File: config.mk
export PLATFORM = asap7
export DESIGN_NAME = imm_gen_pipe
export DESIGN_NICKNAME = d
export VERILOG_FILES = /design/src/rtl/imm_gen_pipe.sv
export SDC_FILE = /design/constraint.sdc
export NUM_CORES = 1
export LEC_CHECK = 0
export ABC_CLOCK_PERIOD_IN_PS = 1170
export BUFFER_PORTS_ARGS = -buffer_cell BUFx4_ASAP7_75t_R
export CELL_PAD_IN_SITES_DETAIL_PLACEMENT = 0
export CELL_PAD_IN_SITES_GLOBAL_PLACEMENT = 1
export CORE_MARGIN = 1
export CORE_UTILIZATION = 43
export CORNER = WC
export CTS_BUF_LIST = BUFx8_ASAP7_75t_R
export CTS_CLUSTER_SIZE = 20
export DETAILED_ROUTE_END_ITERATION = 6
export GPL_ROUTABILITY_DRIVEN = 1
export HOLD_SLACK_MARGIN = 10.0
export PLACE_DENSITY_LB_ADDON = 0.2
export SLEW_MARGIN = 10
export SYNTH_ARGS = -nofsm -noshare
export SYNTH_HDL_FRONTEND = slang
export SYNTH_SLANG_ARGS = --single-unit
File: constraint.sdc
# times in ps, capacitances in fF
create_clock -name clk -period 1170 [get_ports clk]
set_input_delay 292.5 -clock clk [delete_from_list [all_inputs] [get_ports clk]]
set_output_delay 292.5 -clock clk [all_outputs]
set_load 0.5 [all_outputs]
File: src/rtl/imm_gen_pipe.sv
// Registered RISC-V immediate generator behind a valid/ready handshake.
// A main + skid register pair gives full throughput with a registered in_ready.
module imm_gen_pipe #(
  parameter int unsigned XLEN  = 32,
  parameter int unsigned TAG_W = 32
) (
  input  logic              clk,
  input  logic              rst,
  input  logic              flush,
  input  logic              in_valid,
  output logic              in_ready,
  input  logic [31:0]       in_iword,
  input  logic [TAG_W-1:0]  in_tag,
  output logic              out_valid,
  input  logic              out_ready,
  output logic [XLEN-1:0]   out_imm,
  output logic [2:0]        out_fmt,
  output logic              out_illegal,
  output logic [TAG_W-1:0]  out_tag
);

  localparam logic [2:0] FMT_R   = 3'd0;
  localparam logic [2:0] FMT_I   = 3'd1;
  localparam logic [2:0] FMT_S   = 3'd2;
  localparam logic [2:0] FMT_B   = 3'd3;
  localparam logic [2:0] FMT_U   = 3'd4;
  localparam logic [2:0] FMT_J   = 3'd5;
  localparam logic [2:0] FMT_Z   = 3'd6;
  localparam logic [2:0] FMT_ILL = 3'd7;

  typedef struct packed {
    logic [XLEN-1:0]  imm;
    logic [2:0]       fmt;
    logic             illegal;
    logic [TAG_W-1:0] tag;
  } entry_t;

  typedef enum logic [1:0] {
    ST_EMPTY = 2'd0,
    ST_ONE   = 2'd1,
    ST_FULL  = 2'd2
  } state_t;

  state_t      r_state;
  state_t      w_state_nxt;
  entry_t      r_main;
  entry_t      r_skid;
  entry_t      w_in_entry;
  logic        r_in_ready;
  logic        r_out_valid;
  logic [31:0] w_imm32;
  logic [2:0]  w_fmt;
  logic        w_illegal;
  logic        w_accept;
  logic        w_pop;
  logic        w_ld_main_in;
  logic        w_ld_main_skid;
  logic        w_ld_skid;

  // Decode to a 32-bit sign-correct immediate; widened to XLEN below.
  always_comb begin
    w_imm32   = '0;
    w_fmt     = FMT_R;
    w_illegal = 1'b0;
    case (in_iword[6:0])
      7'b0000011, 7'b0010011, 7'b1100111, 7'b0001111: begin
        w_fmt   = FMT_I;
        w_imm32 = {{20{in_iword[31]}}, in_iword[31:20]};
      end
      7'b1110011: begin
        if (in_iword[14]) begin
          w_fmt   = FMT_Z;
          w_imm32 = {27'd0, in_iword[19:15]};
        end else begin
          w_fmt   = FMT_I;
          w_imm32 = {{20{in_iword[31]}}, in_iword[31:20]};
        end
      end
      7'b0100011: begin
        w_fmt   = FMT_S;
        w_imm32 = {{20{in_iword[31]}}, in_iword[31:25], in_iword[11:7]};
      end
      7'b1100011: begin
        w_fmt   = FMT_B;
        w_imm32 = {{19{in_iword[31]}}, in_iword[31], in_iword[7],
                   in_iword[30:25], in_iword[11:8], 1'b0};
      end
      7'b0110111, 7'b0010111: begin
        w_fmt   = FMT_U;
        w_imm32 = {in_iword[31:12], 12'd0};
      end
      7'b1101111: begin
        w_fmt   = FMT_J;
        w_imm32 = {{11{in_iword[31]}}, in_iword[31], in_iword[19:12],
                   in_iword[20], in_iword[30:21], 1'b0};
      end
      7'b0110011: w_fmt = FMT_R;
      default: begin
        w_fmt     = FMT_ILL;
        w_illegal = 1'b1;
      end
    endcase
  end

  // zimm is non-negative in 32 bits, so one sign extension covers every format.
  always_comb begin
    w_in_entry         = '0;
    w_in_entry.imm     = XLEN'($signed(w_imm32));
    w_in_entry.fmt     = w_fmt;
    w_in_entry.illegal = w_illegal;
    w_in_entry.tag     = in_tag;
  end

  assign w_accept = in_valid & r_in_ready;
  assign w_pop    = r_out_valid & out_ready;

  // State register; the handshake flags are registered copies of the next state.
  always_ff @(posedge clk or posedge rst) begin
    if (rst) begin
      r_state     <= ST_EMPTY;
      r_in_ready  <= 1'b1;
      r_out_valid <= 1'b0;
    end else begin
      r_state     <= w_state_nxt;
      r_in_ready  <= (w_state_nxt != ST_FULL);
      r_out_valid <= (w_state_nxt != ST_EMPTY);
    end
  end

  // Next state and register load controls; flush overrides everything.
  always_comb begin
    w_state_nxt    = r_state;
    w_ld_main_in   = 1'b0;
    w_ld_main_skid = 1'b0;
    w_ld_skid      = 1'b0;
    if (flush) begin
      w_state_nxt = ST_EMPTY;
    end else begin
      case (r_state)
        ST_EMPTY: begin
          if (w_accept) begin
            w_ld_main_in = 1'b1;
            w_state_nxt  = ST_ONE;
          end
        end
        ST_ONE: begin
          if (w_accept && w_pop) begin
            w_ld_main_in = 1'b1;
          end else if (w_accept) begin
            w_ld_skid   = 1'b1;
            w_state_nxt = ST_FULL;
          end else if (w_pop) begin
            w_state_nxt = ST_EMPTY;
          end
        end
        ST_FULL: begin
          if (w_pop) begin
            w_ld_main_skid = 1'b1;
            w_state_nxt    = ST_ONE;
          end
        end
        default: w_state_nxt = ST_EMPTY;
      endcase
    end
  end

  // Entry storage; main is cleared on flush so the outputs read zero.
  always_ff @(posedge clk or posedge rst) begin
    if (rst) begin
      r_main <= '0;
      r_skid <= '0;
    end else if (flush) begin
      r_main <= '0;
    end else begin
      if (w_ld_main_in) begin
        r_main <= w_in_entry;
      end else if (w_ld_main_skid) begin
        r_main <= r_skid;
      end
      if (w_ld_skid) begin
        r_skid <= w_in_entry;
      end
    end
  end

  assign in_ready    = r_in_ready;
  assign out_valid   = r_out_valid;
  assign out_imm     = r_main.imm;
  assign out_fmt     = r_main.fmt;
  assign out_illegal = r_main.illegal;
  assign out_tag     = r_main.tag;

endmodule

==> run metrics, run 1 <==
Peak VDD IR=approximately 0.95 mV; Max stage delay on crit path=roughly 130 ps; number of synthesized register bits=140; clock share of power=0.208; CTS resizes=0; Final min period=797.4 ps; first-pass GRT wire length=3706 microns; HPWL Detailed=approximately 1600 microns; Yosys top cell by area=DFFASRHQNx1; row count=58; gpl congestion=0.5413; crit path launch type=primary input; area of the multi-input gates=around 43 sq um; DR iter-0 viols=between 200 and 250; switching share of power=0.3050; Required @ worst endpoint=1247 ps; Critical Path AT=874 ps; r2r endpoint=out_imm[15]$_DFFE_PP0P_; Clock transition at path regs=roughly 23 ps; Worst Skew=6.581 ps; period utilisation layout=0.6815; Core ar.=roughly 250 sq um; die area=about 320 sq um; sequential share of power=0.455; n_diodes=0; Warnings, synthesis=1; I/O pin cnt=between 100 and 150; R2R cell count=6; Max Freq=1.254 GHz; RSZ-0062 raised after global routing=false; Area contributors post-synth=DFFASRHQNx1 (49%), NAND2x1 (8.0%), OA21x2 (5.2%); gr busiest metal=M2; P_sw=0.1273 mW; vias=about 7600; PD cells=approximately 3300 nW/um^2; setup slack, reg-to-reg=around 490 ps; Clock Path Buffers=2; drt wl/cell=between 2 and 2.5 microns; Initial DRT Pass Iterations=4; total track usage=0.09066; min-delay worst type=flip-flop to flip-flop; Setup Total Neg Slack=0 ps; Die X=roughly 18 microns; Max Cap Violations=0; clock buffer count from CTS=17; worst-path cell chain=BUFx4, INVx2, OA21x2, OA211x2, NOR2x2, OA211x2, AO21x1; Die Height=17.81 microns; M3 usage=0.1768; Root Buffer=BUFx8; Slew Limit Fails=0; Setup crit end=out_imm[15]$_DFFE_PP0P_; number of setup buffers added after CTS=0; grt M2 use=0.2183; post-synthesis sequential area ratio=0.4940; Clock Sinks=140; GRT Residual Overflow=0; Post-Syn Instances=about 730; slowest stage cell on the critical path=NOR2x2; most frequent CP cell=OA211x2; vias per inst=7.126; share of cells above drive strength 1=0.2884; fillcell total=1354; GR M4 Demand/Resource=0.02407; internal power=between 0.2 and 0.3 mW; Worst Path Max Fanout=48; FFs w/ async S/R, synth=1.000; largest net degree at the start of global routing=86; CP Class=primary input to flip-flop; combinational group share of total power=0.337; final wirelength=around 2400 microns; Final Hold Fails=0; status=finished, final reports clean; area delta synth->final=19.30%; CTS tree=done; Port-buffer cells=approximately 140; register area=around 53 sq um; Yosys cell types=37; hold slack=~81 ps; r2r startpoint=r_state[0]$_DFF_PP0_; crit path capture type=flip-flop; Leakage=roughly 1200 nW; Util after Layout=0.5191; crit path launch=out_ready; cts hold-fix bufs=0; syn_area_per_cell=around 0.15 sq um; setup violators final=0; top_reg_cell synth=DFFASRHQNx1; Rel. slew slack=0.1685; H-tree Lvls=4; vias in the first global route=between 6000 and 7000; worst skew pair latency=around 90 ps; ANT nets after route=0; Initial Util=0.4351; Final #Nets=about 1000; top cell type's share of synthesized area=0.4940; worst slew pin tran=around 270 ps; synthesized area=107.4 sq um; drt drc=0
-- stage by stage --
step           area (sq um)  std cells  worst slack, ps  power, mW
2_1_floorplan         113.5        866            26.63     0.3028
3_3_place_gp          124.1       1042            289.8     0.3323
3_5_place_dp          124.1       1042            288.1     0.3332
4_1_cts               128.2       1073            376.9     0.4194
5_1_grt               128.2       1073            352.0     0.4327
6_report              128.2       1073            372.6     0.4175
-- cells in the final DEF (no fill, tap or decap), types with 16 or more instances in the layout --
cell type,synthesis,layout
DFFASRHQNx1,140,140
TIEHIx1,1,140
BUFx4,0,138
NAND2x1,98,98
INVx1,89,90
OA21x2,55,55
OR3x1,37,37
AO32x1,36,36
AO21x1,31,31
OAI21x1,26,26
AOI22x1,19,19
BUFx8,0,18
AO221x1,17,17
AND2x2,16,16
-- metal layers --
| layer | up-vias | wire (microns) |
|---|---|---|
| M1 | 2768 | - |
| M2 | 4271 | 944 |
| M3 | 508 | 1159 |
| M4 | 99 | 207 |
| M5 | 0 | 79 |
| M6 | 0 | 0 |
| M7 | - | 0 |
-- Yosys cell counts (all sizes together), types with 3 or more instances --
cell       number
NOR2            5
OR3            38
AOI21           7
AO221          22
AND2           19
AND5            4
AO22            5
INV            92
OAI21          26
NAND2          99
OR4            10
OA21           55
BUF            86
AND3            6
AND4            8
AO32           36
OR2             3
DFFASRHQN     140
AO21           31
OA211          11
AOI22          19
-- flip-flops by register name (all words and copies together), names as in the netlist --
signal / count
r_state: 2
out_fmt: 3
out_illegal: 1
r_skid: 68
out_valid: 1
out_imm: 32
in_ready: 1
out_tag: 32
-- critical path, delay by kind of cell --
family / cells / cell delay [ps]
simple gates: 1 / 131
buf+inv: 2 / 51
compound gates: 4 / 391
-- final cells by class --
type,instances,area share
tie cells,140,0.04778
well taps,116,0.02639
repair buffers,146,0.1156
clock inverters,13,0.007394
flip-flops and latches,140,0.4141
clock buffers,18,0.02457
multi-input cells,408,0.3322
inverters,92,0.03208
-- logic make-up after synthesis --
kind of cell           synth area share
XOR/XNOR                       0.001493
AO/OA/AOI/OAI                    0.2297
AND/OR/NAND/NOR                  0.1650
flip-flops                       0.4940
buffers and inverters            0.1094
other                         0.0004071
-- how the worst min path moves through the flow --
stage,to,startpoint,cells past startpoint,slack [ps]
after floorplan,out_imm[10]$_DFFE_PP0P_,out_imm[10]$_DFFE_PP0P_,1,79
after global placement,r_skid[63]$_DFFE_PP0P_,r_skid[63]$_DFFE_PP0P_,1,82
after detailed placement,r_skid[65]$_DFFE_PP0P_,r_skid[65]$_DFFE_PP0P_,1,83
after CTS,r_skid[65]$_DFFE_PP0P_,r_skid[65]$_DFFE_PP0P_,1,82
after global routing,out_imm[7]$_DFFE_PP0P_,out_imm[7]$_DFFE_PP0P_,1,85
final,out_imm[25]$_DFFE_PP0P_,out_imm[25]$_DFFE_PP0P_,1,81
-- power groups by stage --
stage                     clock network [mW]  registers (mW)  logic [mW]
after CTS                             0.0875           0.190       0.142
after detailed placement                   0           0.192       0.141
after global placement                     0           0.192       0.140
after global routing                  0.0909           0.193       0.149
final                                 0.0867           0.190       0.141
after floorplan                            0           0.190       0.112
(Power assumes the default switching activity.)
==> run 2: changes to the inputs <==
- ABC_AREA: unset -> 1
- ABC_CLOCK_PERIOD_IN_PS: 1170 -> 690
- clock period: 1170 -> 690 ps (I/O delays scaled with it)
==> run 2 against run 1 <==
Compared with the run above: register-to-register slack got worse by 290 ps; critical path type unchanged; wire length decreased by 1.5%; count of clock-buffer cells in the layout decreased by 1; highest routed layer unchanged; critical path depth increased by 4; cell count increased by 16%.
==> run metrics, run 2 <==
Area contributors post-synth=DFFASRHQNx1 (45%), NAND2x1 (11%), NOR2x1 (8.5%) (was DFFASRHQNx1 (49%), NAND2x1 (8.0%), OA21x2 (5.2%)); commonest cells after routing, fill and taps aside=NAND2x1 (147), DFFASRHQNx1 (140), TIEHIx1 (140) (was DFFASRHQNx1 (140), TIEHIx1 (140), BUFx4 (138)); worst slew pin tran=259.0 ps (was 266.1 ps); placed cell area=138.1 sq um (was 124.1 sq um); cts hold-fix bufs=0 (unchanged); Critical Path AT=554 ps (was 874 ps); Power, Total=0.6955 mW (was 0.4175 mW); sequential share of power=0.412 (was 0.455); clock buffer count from CTS=17 (unchanged); crit path launch type=primary input (unchanged); RSZ-0062 raised after global routing=false (unchanged); Reg with most FFs=r_skid (unchanged); area delta synth->final=22.36% (was 19.30%); Yosys top cell by area=DFFASRHQNx1 (unchanged); first-pass GRT wire length=3829 microns (was 3706 microns); setup violators final=0 (unchanged); share of cells above drive strength 1=0.2480 (was 0.2884); Final #Nets=1177 (was 1014); most common cell after layout, fill and taps aside=NAND2x1; synth cell count leaders=NAND2x1 (147), DFFASRHQNx1 (140), NOR2x1 (114) (was DFFASRHQNx1 (140), NAND2x1 (98), INVx1 (89)); vias in the first global route=7478 (was 6985); worst skew pair latency=92 ps (was 90 ps); n_diodes=0 (unchanged); Worst Skew=7.277 ps (was 6.581 ps); HPWL Detailed=1675 microns (was 1583 microns); Core ar.=265.9 sq um (was 246.9 sq um); post-synthesis sequential area ratio=0.4539 (was 0.4940); area of the multi-input gates=54.85 sq um (was 42.57 sq um); DR iter-0 viols=168 (was 220); Die Height=18.49 microns (was 17.81 microns); min-delay worst type=flip-flop to flip-flop (unchanged); Root Buffer=BUFx8 (unchanged); Initial Util=0.4396 (was 0.4351); CTS resizes=0 (unchanged); Warnings, synthesis=1 (unchanged); period utilisation layout=0.7232; Max Cap Violations=0 (unchanged); vias=7918 (was 7646); internal power=0.4648 mW (was 0.2889 mW); Required @ worst endpoint=745 ps (was 1247 ps); gpl congestion=0.5214 (was 0.5413); number of setup buffers added after CTS=0 (unchanged); final instance area=143.1 sq um (was 128.2 sq um); drt wl/cell=1.898 microns (was 2.228 microns); status=finished, final reports clean (unchanged); Worst Path Max Fanout=44 (was 48); Slew Limit Fails=0 (unchanged); row count=60 (was 58); post-route setup slack=191.0 ps (was 372.6 ps); Die X=18.49 microns (was 17.81 microns); CTS tree=done (unchanged); Largest register FFs=68 (unchanged); most numerous cell in the Yosys netlist=NAND2x1 (was DFFASRHQNx1); top_reg_cell synth=DFFASRHQNx1 (unchanged); Setup Total Neg Slack=0 ps (unchanged); GRT Residual Overflow=0 (unchanged); Leakage=1439 nW (was 1220 nW); switching share of power=0.3297 (was 0.3050); PD cells=4862 nW/um^2 (was 3257 nW/um^2); P_sw=0.2293 mW (was 0.1273 mW); drt drc=0 (unchanged); crit path capture type=flip-flop (unchanged); Port-buffer cells=138 (unchanged); largest net degree at the start of global routing=75 (was 86); Final min period=~500 ps; Util after Layout=0.5379 (was 0.5191); clock share of power=0.225 (was 0.208); number of synthesized register bits=140 (unchanged); ANT nets after route=0 (unchanged); Clock transition at path regs=27 ps (was 23 ps); Post-Syn Instances=846 (was 727); vias per inst=6.380 (was 7.126); Max Freq=about 2.0 GHz; register area=53.07 sq um (unchanged); synthesized area=116.9 sq um (was 107.4 sq um); Yosys cell types=30 (was 37); die area=341.8 sq um (was 317.1 sq um); Initial DRT Pass Iterations=3 (was 4); Clock Sinks=140 (unchanged); Final Hold Fails=0 (unchanged); FFs w/ async S/R, synth=1.000 (unchanged); fillcell total=1494 (was 1354); Peak VDD IR=2.514 mV (was 0.9507 mV); combinational group share of total power=0.363 (was 0.337); syn_area_per_cell=0.1382 sq um (was 0.1478 sq um); total track usage=0.08580 (was 0.09066); final wirelength=2355 microns (was 2391 microns); Clock Path Buffers=2 (unchanged); H-tree Lvls=4 (unchanged); CP Class=primary input to flip-flop (unchanged); top cell type's share of synthesized area=0.4539 (was 0.4940); Rel. slew slack=0.1905 (was 0.1685); worst slack, placed=98.71 ps (was 288.1 ps); I/O pin cnt=139 (unchanged)
run 2: cell count changes in the layout (fill, tap and decap cells not counted), sizes merged, moves of 10 or more:
cell	change
NOR2	+111
NAND2	+52
AO21	+40
OR3	-36
AO32	-35
OAI22	+30
AND2	+24
AO221	-22
OA21	-22
OAI21	+21
AOI21	+13
BUF	+11
OA211	-11
OR4	-10
run 2: critical path, cell delays in order:
cell     delay (ps)
BUFx4            27
INVx1            13
NOR2x1           29
AND3x2           58
NAND2x2          28
NAND2x2          39
NAND2x2          21
BUFx6f           66
NOR2x1           39
OAI21x1          26
NAND2x1          21
run 2: path summary, 6_finish.rpt:
check	cells past startpoint	endpoint	slack (ps)	startpoint
min reg2reg	1	out_tag[19]$_DFFE_PP0P_	82	out_tag[19]$_DFFE_PP0P_
min	1	out_tag[19]$_DFFE_PP0P_	82	out_tag[19]$_DFFE_PP0P_
max in group asynchronous	3	out_imm[4]$_DFFE_PP0P_	366	rst
max reg2reg	9	out_imm[22]$_DFFE_PP0P_	206	in_ready$_DFF_PP1_
max	11	out_imm[22]$_DFFE_PP0P_	191	in_valid
min in group asynchronous	2	out_tag[3]$_DFFE_PP0P_	113	rst
run 2: final cells by class:
class,count,share of cell area
Inverter,101,0.03210
Sequential cell,140,0.3710
Clock inverter,15,0.01417
Multi-Input combinational cell,550,0.3834
Tie cell,140,0.04280
Clock buffer,17,0.02079
Timing Repair Buffer,158,0.1113
Tap cell,120,0.02446
run 2: logic make-up (layout without fill, tap and decap cells):
family,Yosys count,in the layout,synth area share
flops,140,140,0.4539
compound gates,228,228,0.2196
other cells,1,140,0.0003741
buf+inv,155,291,0.07657
simple gates,322,322,0.2495
run 2: power groups by stage:
stage	registers [mW]	clock network, mW	logic, mW
2_1_floorplan	0.286	0	0.186
3_3_place_gp	0.290	0	0.253
3_5_place_dp	0.290	0	0.254
4_1_cts	0.287	0.159	0.255
5_1_grt	0.291	0.165	0.267
6_report	0.287	0.156	0.252
run 2: stage by stage:
step	instances	hold slack [ps]
detailed placement	1209	83.38
floorplan	985	79.47
global route	1241	85.01
CTS	1241	83.20
finish	1241	82.16
global placement	1209	82.46
run 2: metal layers:
metal / track usage / routed length [microns] / vias up
M1: - / - / 3075
M2: 0.2074 / 953 / 4390
M3: 0.1677 / 1147 / 373
M4: 0.02623 / 187 / 80
M5: 0.02061 / 66 / 0
M6: 0 / 0 / 0
M7: 0 / 0 / -
==> run 3: changes to the inputs <==
- ABC_CLOCK_PERIOD_IN_PS: 690 -> 503
- CORE_UTILIZATION: 43 -> 45
- clock period: 690 -> 503 ps (I/O delays scaled with it)
==> run 3 against run 2 <==
Compared with the run above: design area rose by 2.9%; register-to-register slack got worse by 130 ps; flip-flop and latch count did not move; count of clock-buffer cells in the layout rose by 1; global-route usage rose by 0.16 points; largest cell class unchanged.
==> run metrics, run 3 (same netlist as run 2, synthesis figures left out) <==
Clock Path Buffers=2 (unchanged); slowest stage cell on the critical path=DFFASRHQNx1 (was BUFx6f); Peak VDD IR=2.969 mV (was 2.514 mV); Max Freq=roughly 2.4 GHz; status=finished, final reports clean (unchanged); number of setup buffers added after CTS=0 (unchanged); commonest cells after routing, fill and taps aside=NAND2x1 (147), DFFASRHQNx1 (140), TIEHIx1 (140) (unchanged); Setup Total Neg Slack=0 ps (unchanged); Die X=18.12 microns (was 18.49 microns); GRT Residual Overflow=0 (unchanged); Critical Path AT=486 ps (was 554 ps); Core ar.=256.3 sq um (was 265.9 sq um); H-tree Lvls=4 (unchanged); most common cell after layout, fill and taps aside=NAND2x1 (unchanged); PD cells=6556 nW/um^2 (was 4862 nW/um^2); largest net degree at the start of global routing=65 (was 75); Max stage delay on crit path=107 ps (was 66 ps); drt drc=0 (unchanged); worst skew pair latency=93 ps (was 92 ps); total track usage=0.08741 (was 0.08580); share of cells above drive strength 1=0.2704 (was 0.2480); Clock transition at path regs=27 ps (about the same); HPWL Detailed=1760 microns (was 1675 microns); area delta synth->final=25.90% (was 22.36%); drt wl/cell=1.807 microns (was 1.898 microns); setup violators final=0 (unchanged); Leakage=1558 nW (was 1439 nW); CTS resizes=0 (unchanged); Final #Nets=1211 (was 1177); cts hold-fix bufs=0 (unchanged); gpl congestion=0.5344 (was 0.5214); Worst Skew=7.386 ps (was 7.277 ps); vias in the first global route=7445 (was 7478); min-delay worst type=primary input to asynchronous set/reset pin (was flip-flop to flip-flop); Clock Sinks=140 (unchanged); ANT nets after route=0 (unchanged); worst slack, placed=13.57 ps (was 98.71 ps); area of the multi-input gates=54.85 sq um (unchanged); Largest register FFs=68 (unchanged); clock buffer count from CTS=17 (unchanged); Rel. slew slack=0.4043 (was 0.1905); post-route setup slack=77.53 ps (was 191.0 ps); Util after Layout=0.5742 (was 0.5379); register area=53.07 sq um (unchanged); Reg with most FFs=r_skid (unchanged); crit path launch type=flip-flop (was primary input); Final min period=425.5 ps; Worst Path Max Fanout=10 (was 44); DR iter-0 viols=132 (was 168); vias=7882 (was 7918); RSZ-0062 raised after global routing=false (unchanged); n_diodes=0 (unchanged); vias per inst=6.197 (was 6.380); worst slew pin tran=190.6 ps (was 259.0 ps); Final Hold Fails=0 (unchanged); first-pass GRT wire length=3694 microns (was 3829 microns); period utilisation layout=0.8459; final instance area=147.2 sq um (was 143.1 sq um); CP Class=flip-flop to flip-flop (was primary input to flip-flop); Port-buffer cells=138 (unchanged); Initial DRT Pass Iterations=3 (unchanged); die area=328.3 sq um (was 341.8 sq um); final wirelength=2298 microns (was 2355 microns); crit path capture type=flip-flop (unchanged); Die Height=18.12 microns (was 18.49 microns); fillcell total=1470 (was 1494); hold slack=70.76 ps (was 82.16 ps); CTS tree=done (unchanged); placed cell area=142.1 sq um (was 138.1 sq um); Required @ worst endpoint=563 ps (was 745 ps); Slew Limit Fails=0 (unchanged); row count=59 (was 60); Root Buffer=BUFx8 (unchanged); Initial Util=0.4561 (was 0.4396); I/O pin cnt=139 (unchanged); Max Cap Violations=0 (unchanged); worst-path cell chain=INVx1, NAND2x1, AO21x1, NAND2x2, NAND2x2, BUFx3, AO21x1, OAI21x1 (was BUFx4, INVx1, NOR2x1, AND3x2, NAND2x2, NAND2x2, NAND2x2, BUFx6f, NOR2x1, OAI21x1, NAND2x1)
==> run 3: cell types whose count changed in the layout (fill, tap and decap cells not counted) <==
cell and delta:
BUFx6f +18, BUFx2 +9, BUFx5 +7, INVx4 -2, BUFx8 +1, CKINVDCx5p33 -1
CKINVDCx6p67 +1, INVx1 -1, INVx6 +1
==> run 3: metrics by stage <==
step | total power [mW] | std cells
final | 0.9650 | 1272
after global routing | 1.003 | 1272
after CTS | 0.9731 | 1272
after detailed placement | 0.7552 | 1241
after global placement | 0.7520 | 1241
after floorplan | 0.6480 | 985
==> run 3: worst paths after layout <==
check | start | endpoint | slack [ps] | cells after the start
worst max-delay path | r_state[1]$_DFF_PP0_ | out_imm[7]$_DFFE_PP0P_ | 78 | 8
worst min-delay path | rst | out_tag[5]$_DFFE_PP0P_ | 71 | 2
worst max register to register | r_state[1]$_DFF_PP0_ | out_imm[7]$_DFFE_PP0P_ | 78 | 8
worst min register to register | out_tag[10]$_DFFE_PP0P_ | out_tag[10]$_DFFE_PP0P_ | 82 | 1
max in group asynchronous | rst | out_imm[4]$_DFFE_PP0P_ | 282 | 3
min in group clk | in_tag[5] | r_skid[5]$_DFFE_PP0P_ | 74 | 2
==> run 3: per-layer routing <==
layer,share of wire,routed length (microns),GRT usage
M2,0.40,916,0.2029
M3,0.50,1145,0.1768
M4,0.076,175,0.02830
M5,0.026,60,0.02105
M6,0,0,0
M7,0,0,0
==> run 3: power breakdown <==
part	internal [mW]	total, mW	switching, mW
logic	0.200	0.354	0.152
clock network	0.108	0.218	0.110
registers	0.342	0.394	0.0513
total	0.650	0.965	0.313
==> run 3: cell type report <==
cell class | count | share of cell area
multi-input combinational | 550 | 0.3726
sequential | 140 | 0.3605
timing repair buffer | 192 | 0.1360
tie | 140 | 0.04160
inverter | 101 | 0.03110
tap | 118 | 0.02338
clock buffer | 18 | 0.02139
clock inverter | 13 | 0.01337
==> run 3: worst max-delay path, delay by kind of cell (launching register included) <==
| kind | cells | cell delay, ps |
|---|---|---|
| flops | 1 | 107 |
| compound gates | 3 | 103 |
| buf+inv | 2 | 95 |
| simple gates | 3 | 89 |
